`src/rtl/pll_lock_monitor.sv`:
```
// Multi-channel PLL lock supervisor: 2-flop sync, stability qualification, loss/timeout tracking.
// Optional auto-retry of a timed-out PLL is enabled with `define PLL_MON_AUTORETRY_EN.

module pll_mon_ch #(
  parameter int QUAL_CYCLES    = 1024,
  parameter int TIMEOUT_CYCLES = 65536,
  parameter int RST_PULSE      = 16,
  parameter int CNT_W          = 3,
  parameter int CW             = 17
) (
  input  logic             clk,
  input  logic             rst,
  input  logic             pll_lock,
  input  logic             clr_err,
  output logic             pll_rst_o,
  output logic             lock_ok,
  output logic             err_sticky,
  output logic             timeout_flag,
  output logic [CNT_W-1:0] loss_cnt
);

`ifdef PLL_MON_AUTORETRY_EN
  typedef enum logic [1:0] {WAIT_LOCK, QUALIFY, LOCKED, RST_HOLD} st_e;
`else
  typedef enum logic [1:0] {WAIT_LOCK, QUALIFY, LOCKED} st_e;
`endif

  st_e           state, st_d;
  logic [CW-1:0] cnt, cnt_d;
  logic [1:0]    sync_q;
  logic          lock_s;
  logic          loss_evt, to_evt;

  assign lock_s = sync_q[1];

  always_ff @(posedge clk or posedge rst) begin
    if (rst) begin
      sync_q <= '0;
      state  <= WAIT_LOCK;
      cnt    <= '0;
    end else begin
      sync_q <= {sync_q[0], pll_lock};
      state  <= st_d;
      cnt    <= cnt_d;
    end
  end

  always_comb begin
    st_d     = state;
    cnt_d    = cnt;
    loss_evt = 1'b0;
    to_evt   = 1'b0;
    case (state)
      WAIT_LOCK: begin
        if (lock_s) begin
          st_d  = QUALIFY;
          cnt_d = '0;
        end else if (cnt == CW'(TIMEOUT_CYCLES - 1)) begin
          to_evt = 1'b1;
`ifdef PLL_MON_AUTORETRY_EN
          st_d   = RST_HOLD;
          cnt_d  = '0;
`else
          // park one past the threshold so the timeout fires exactly once
          cnt_d  = CW'(TIMEOUT_CYCLES);
`endif
        end else if (cnt != CW'(TIMEOUT_CYCLES)) begin
          cnt_d = cnt + CW'(1);
        end
      end
      QUALIFY: begin
        if (!lock_s) begin
          st_d  = WAIT_LOCK;
          cnt_d = '0;
        end else if (cnt == CW'(QUAL_CYCLES - 1)) begin
          st_d  = LOCKED;
          cnt_d = '0;
        end else begin
          cnt_d = cnt + CW'(1);
        end
      end
      LOCKED: begin
        if (!lock_s) begin
          st_d     = WAIT_LOCK;
          cnt_d    = '0;
          loss_evt = 1'b1;
        end
      end
`ifdef PLL_MON_AUTORETRY_EN
      RST_HOLD: begin
        if (cnt == CW'(RST_PULSE - 1)) begin
          st_d  = WAIT_LOCK;
          cnt_d = '0;
        end else begin
          cnt_d = cnt + CW'(1);
        end
      end
`endif
      default: begin
        st_d  = WAIT_LOCK;
        cnt_d = '0;
      end
    endcase
  end

  always_comb begin
    lock_ok   = (state == LOCKED);
    pll_rst_o = 1'b0;
`ifdef PLL_MON_AUTORETRY_EN
    pll_rst_o = (state == RST_HOLD);
`endif
  end

  // a coincident event beats clr_err
  always_ff @(posedge clk or posedge rst) begin
    if (rst) begin
      loss_cnt     <= '0;
      err_sticky   <= 1'b0;
      timeout_flag <= 1'b0;
    end else begin
      if (loss_evt) begin
        loss_cnt   <= clr_err ? CNT_W'(1) : ((&loss_cnt) ? loss_cnt : loss_cnt + CNT_W'(1));
        err_sticky <= 1'b1;
      end else if (clr_err) begin
        loss_cnt   <= '0;
        err_sticky <= 1'b0;
      end
      if (to_evt)       timeout_flag <= 1'b1;
      else if (clr_err) timeout_flag <= 1'b0;
    end
  end

endmodule

module pll_lock_monitor #(
  parameter int CH_NUM         = 2,
  parameter int QUAL_CYCLES    = 1024,
  parameter int TIMEOUT_CYCLES = 65536,
  parameter int RST_PULSE      = 16,
  parameter int CNT_W          = 3
) (
  input  logic                    clk,
  input  logic                    rst,
  input  logic [CH_NUM-1:0]       pll_lock,
  input  logic                    clr_err,
  output logic [CH_NUM-1:0]       pll_rst_o,
  output logic [CH_NUM-1:0]       lock_ok,
  output logic                    all_locked,
  output logic [CH_NUM-1:0]       err_sticky,
  output logic [CH_NUM-1:0]       timeout_flag,
  output logic [CH_NUM*CNT_W-1:0] loss_cnt
);

  localparam int MAX_QT = (QUAL_CYCLES > TIMEOUT_CYCLES) ? QUAL_CYCLES : TIMEOUT_CYCLES;
  localparam int MAXC   = (MAX_QT > RST_PULSE) ? MAX_QT : RST_PULSE;
  localparam int CW     = $clog2(MAXC + 1);

  logic [CH_NUM-1:0][CNT_W-1:0] loss_cnt_ch;

  for (genvar i = 0; i < CH_NUM; i++) begin : g_ch
    pll_mon_ch #(
      .QUAL_CYCLES   (QUAL_CYCLES),
      .TIMEOUT_CYCLES(TIMEOUT_CYCLES),
      .RST_PULSE     (RST_PULSE),
      .CNT_W         (CNT_W),
      .CW            (CW)
    ) u_ch (
      .clk         (clk),
      .rst         (rst),
      .pll_lock    (pll_lock[i]),
      .clr_err     (clr_err),
      .pll_rst_o   (pll_rst_o[i]),
      .lock_ok     (lock_ok[i]),
      .err_sticky  (err_sticky[i]),
      .timeout_flag(timeout_flag[i]),
      .loss_cnt    (loss_cnt_ch[i])
    );
  end

  assign loss_cnt   = loss_cnt_ch;
  assign all_locked = &lock_ok;

endmodule

```
`config.mk`:
```
export PLATFORM = asap7
export DESIGN_NAME = pll_lock_monitor
export DESIGN_NICKNAME = d
export VERILOG_FILES = /design/src/rtl/pll_lock_monitor.sv
export SDC_FILE = /design/constraint.sdc
export NUM_CORES = 1
export LEC_CHECK = 0
export ABC_AREA = 0
export BUFFER_PORTS_ARGS = -buffer_cell BUFx4_ASAP7_75t_R
export CORE_MARGIN = 1
export CORE_UTILIZATION = 45
export CORNER = BC
export CTS_CLUSTER_SIZE = 14
export DETAILED_ROUTE_END_ITERATION = 8
export PLACE_DENSITY = 0.69
export SLEW_MARGIN = 20
export SYNTH_ARGS = -nofsm -noshare
export SYNTH_HDL_FRONTEND = slang
export SYNTH_SLANG_ARGS = --single-unit
```
`constraint.sdc`:
```
# times in ps, capacitances in fF
create_clock -name clk -period 450 [get_ports clk]
set_clock_uncertainty 10 [all_clocks]
set_input_delay 90 -clock clk [delete_from_list [all_inputs] [get_ports clk]]
set_output_delay 90 -clock clk [all_outputs]
set_load 0.5 [all_outputs]
```
==> summary.md <==
| Metric | Value |
|---|---|
| Status | `complete, no violations` |
| Register area | `19.7 um2` |
| Post-route insts no fill | `roughly 390` |
| Clock Latency Late Sink | `43 ps` |
| Final Max Slew Viols | `0` |
| Hold Path Depth | `1` |
| Reg-to-reg endpoint | `g_ch[0].u_ch.cnt[10]` |
| # fillers | `435` |
| Main combinational cell family by area after synthesis | `simple AND/OR/NAND/NOR gates` |
| DRT M2 WL | `256 um` |
| Antenna Nets Post-Route | `0` |
| DR vias | `2575` |
| Simple-gate share of the synthesized area | `0.257` |
| Warnings, synthesis | `1` |
| Switching power total | `71.0 uW` |
| DRC | `0` |
| TritonCTS clock tree | `done` |
| Total placed cells including tap cells | `384` |
| Max Cap Viol | `0` |
| Die Footprint | `around 130 um2` |
| WL M3 | `286 um` |
| Delay-heaviest family, CP | `simple AND/OR/NAND/NOR gates` |
| Top post-synthesis cells by area | `DFFASRHQNx1 49%, OR3x1 5.4%, XOR2x2 4.4%` |
| Worst slew pin tran | `between 100 and 150 ps` |
| Multi-input gate area | `17.9 um2` |
| Peak VDD IR | `0.00135 V` |
| Nets | `328` |
| Count leader, synth | `DFFASRHQNx1` |
| First-pass GRT wire length | `a little over 1000 um` |
| R2r startpoint | `g_ch[0].u_ch.cnt[0]` |
| Post-CTS setup buffers | `0` |
| GR Util All Layers | `0.0569` |
| Mapped Area | `slightly above 40 um2` |
| Die width | `11.5 um` |
| HP Class | `reg2reg` |
| CP Capture Type | `flip-flop` |
| Final setup vio count | `0` |
| WHS Endpoint | `g_ch[1].u_ch.sync_q[1]` |
| Final hold violation count | `0` |
| Initial DRT Pass Iterations | `4` |
| Sequential share of power | `0.503` |
| Setup CP Type | `reg2reg` |
| Largest net degree at the start of global routing | `53` |
| Post-synth top flop | `DFFASRHQNx1` |
| Post-CTS sizing | `0` |
| Fraction of registers with async set/reset | `1.00` |
| RSZ-0062 raised after global routing | `false` |
| Initial drt markers | `90` |
| Post-synth top area cell | `DFFASRHQNx1` |
| Net Sw Frac | `0.331` |
| Adder-cell share of the synthesized area | `0` |
| Fmax | `3520 MHz` |
| Worst R2R Setup Slack | `about 170 ps` |
| Core footprint | `86.8 um2` |
| Library cells used by synthesis | `34` |
| FP Rows | `34` |
| Commonest cells post-synth | `52 x DFFASRHQNx1, 27 x INVx1, 25 x OR3x1, 18 x AND3x1` |
| Worst Path Arrival | `about 310 ps` |
| Slowest stage delay, CP | `64 ps` |
| CTS root buffer | `BUFx2` |
| Grt ovf | `0` |
| XOR/XNOR Fraction of Synth Area | `0.0475` |
| Cell chain of the critical path | `OR4x1 -> OR2x2 -> OR5x1 -> AO221x1 -> OA211x2` |
| R2r worst-path depth | `5` |
| Half-perimeter wire length after placement | `429 um` |
| Worst path slowest cell | `DFFASRHQNx1` |
| Vias/cell | `6.59` |
| Post-synthesis sequential area ratio | `0.487` |
| Area Overhead vs Synth | `12.7%` |
| CTS H-tree depth | `2` |
| Initial Util | `0.467` |
| Total Neg Setup Slack | `0 ps` |
| Tmin final | `between 200 and 300 ps` |
| Avg Synthesized Cell Area | `0.153 um2` |
| Port buffer count | `17` |
| I/O pin cnt | `20` |
| Share of total power in the clock network | `0.396` |
| FF+latch count, synth | `52` |
| Fraction of the mapped netlist area in compound gates | `0.138` |
| Avg WL per Cell | `1.54 um` |
| Syn Inst Count | `264` |
| Detailed Route WL | `602 um` |
| Routability cong. | `approximately 0.56` |
| Reg clk slew, reported paths | `33 ps` |
| Slew margin rel. | `0.616` |
| CTS Hold Bufs | `0` |
| CP Launch Type | `flip-flop` |
| M4 wire length | `44 um` |
| Combinational fraction of design power | `0.100` |
| Total CTS buffers | `5` |
| Final period utilization | `0.632` |
| Worst path required time | `about 480 ps` |
| Pwr dens | `between 4000 and 5000 nW/um2` |
| Clock Path Buffers | `2` |
| Die H | `11.5 um` |
| Clk sinks | `52` |
| Worst Path Max Fanout | `16` |
| P_int | `144 uW` |
| Antenna cells | `0` |
| Worst Path Buf+Inv | `0` |
| Synth top area share | `0.487` |
| Vias in the first global route | `2285` |
| Share of layout cells above drive strength 1 | `0.238` |
| Final core utilization | `0.526` |
| Leak Pwr | `around 0.021 uW` |
| Worst min-delay path startpoint | `g_ch[1].u_ch.sync_q[0]` |
## worst max path at each step
| stage | start | cells after the start | slack [ps] | endpoint |
|---|---|---|---|---|
| 6_report | g_ch[0].u_ch.cnt[0] | 5 | 166 | g_ch[0].u_ch.cnt[10] |
| 5_1_grt | g_ch[0].u_ch.cnt[0] | 5 | 157 | g_ch[0].u_ch.cnt[10] |
| 4_1_cts | g_ch[0].u_ch.cnt[0] | 5 | 167 | g_ch[0].u_ch.cnt[10] |
| 3_5_place_dp | g_ch[0].u_ch.cnt[0] | 5 | 171 | g_ch[0].u_ch.cnt[10] |
| 3_3_place_gp | g_ch[0].u_ch.cnt[0] | 5 | 173 | g_ch[0].u_ch.cnt[10] |
| 2_1_floorplan | g_ch[1].u_ch.cnt[0] | 7 | 203 | g_ch[1].u_ch.cnt[11] |
## cells by family (layout without fill, tap and decap cells)
group                     after synthesis  count (layout)
and+or+nand+nor                       107             107
DFF                                    52              52
AOI/OAI and AO/OA                      46              46
buffers and inverters                  45              52
xor gates and xnor gates               12              12
other                                   2              54
## flip-flops by register name, indices dropped and copies added (netlist names)
| signal | count |
|---|---|
| g_ch.u_ch.cnt | 34 |
| g_ch.u_ch.err_sticky | 2 |
| g_ch.u_ch.loss_cnt | 6 |
| g_ch.u_ch.state | 4 |
| g_ch.u_ch.sync_q | 4 |
| g_ch.u_ch.timeout_flag | 2 |
## power groups by stage
stage               registers [uW]  clock network, uW  logic [uW]
floorplan                      110                  0        22.5
global route                   108               90.8        23.0
global placement               111                  0        21.4
CTS                            108               86.8        21.5
finish                         108               85.1        21.6
detailed placement             111                  0        21.5
## worst reg2reg max path, stage by stage (launching register included)
cell and delay, ps:
DFFASRHQNx1 64, OR4x1 44, OR2x2 26, OR5x1 41
AO221x1 49, OA211x2 50
## stage by stage
stage | hold WS, ps | cell area (um2) | worst slack (ps) | power (uW)
final | 21.2 | 45.7 | 166 | 215
after global routing | 22.9 | 45.7 | 157 | 222
after CTS | 21.6 | 45.7 | 167 | 216
after detailed placement | 21.7 | 45.0 | 171 | 133
after global placement | 20.9 | 45.0 | 173 | 133
after floorplan | 20.8 | 42.8 | 203 | 132
## layout make-up
cell class                 count  share of cell area
timing repair buffer          18              0.0399
multi-input combinational    165               0.393
inverter                      27              0.0259
clock buffer                   7              0.0147
sequential                    52               0.432
tie                           54              0.0517
tap                           68              0.0434
## cell usage in the layout, fill, tap and decap left out, types with 4 or more instances in the layout
master	netlist	final
INVx1	27	27
OR5x1	4	4
OR4x1	14	14
AND3x1	18	18
OA211x2	11	11
AND2x2	10	10
OAI21x1	14	14
AND4x1	6	6
XOR2x2	11	11
NAND2x1	10	10
OR3x1	25	25
BUFx2	14	6
TIEHIx1	1	52
DFFASRHQNx1	52	52
BUFx4	0	17
AOI21x1	4	4
AO32x1	6	6
AND2x4	7	7
## per-layer routing
| layer | vias to the layer above | part of all wire | global-route usage |
|---|---|---|---|
| M1 | 994 | - | - |
| M2 | 1435 | 0.43 | 0.148 |
| M3 | 130 | 0.48 | 0.103 |
| M4 | 16 | 0.073 | 0.0147 |
| M5 | 0 | 0.025 | 0.0155 |
| M6 | 0 | 0 | 0 |
| M7 | - | 0 | 0 |
No activity file was read; power rests on OpenSTA's default activity.
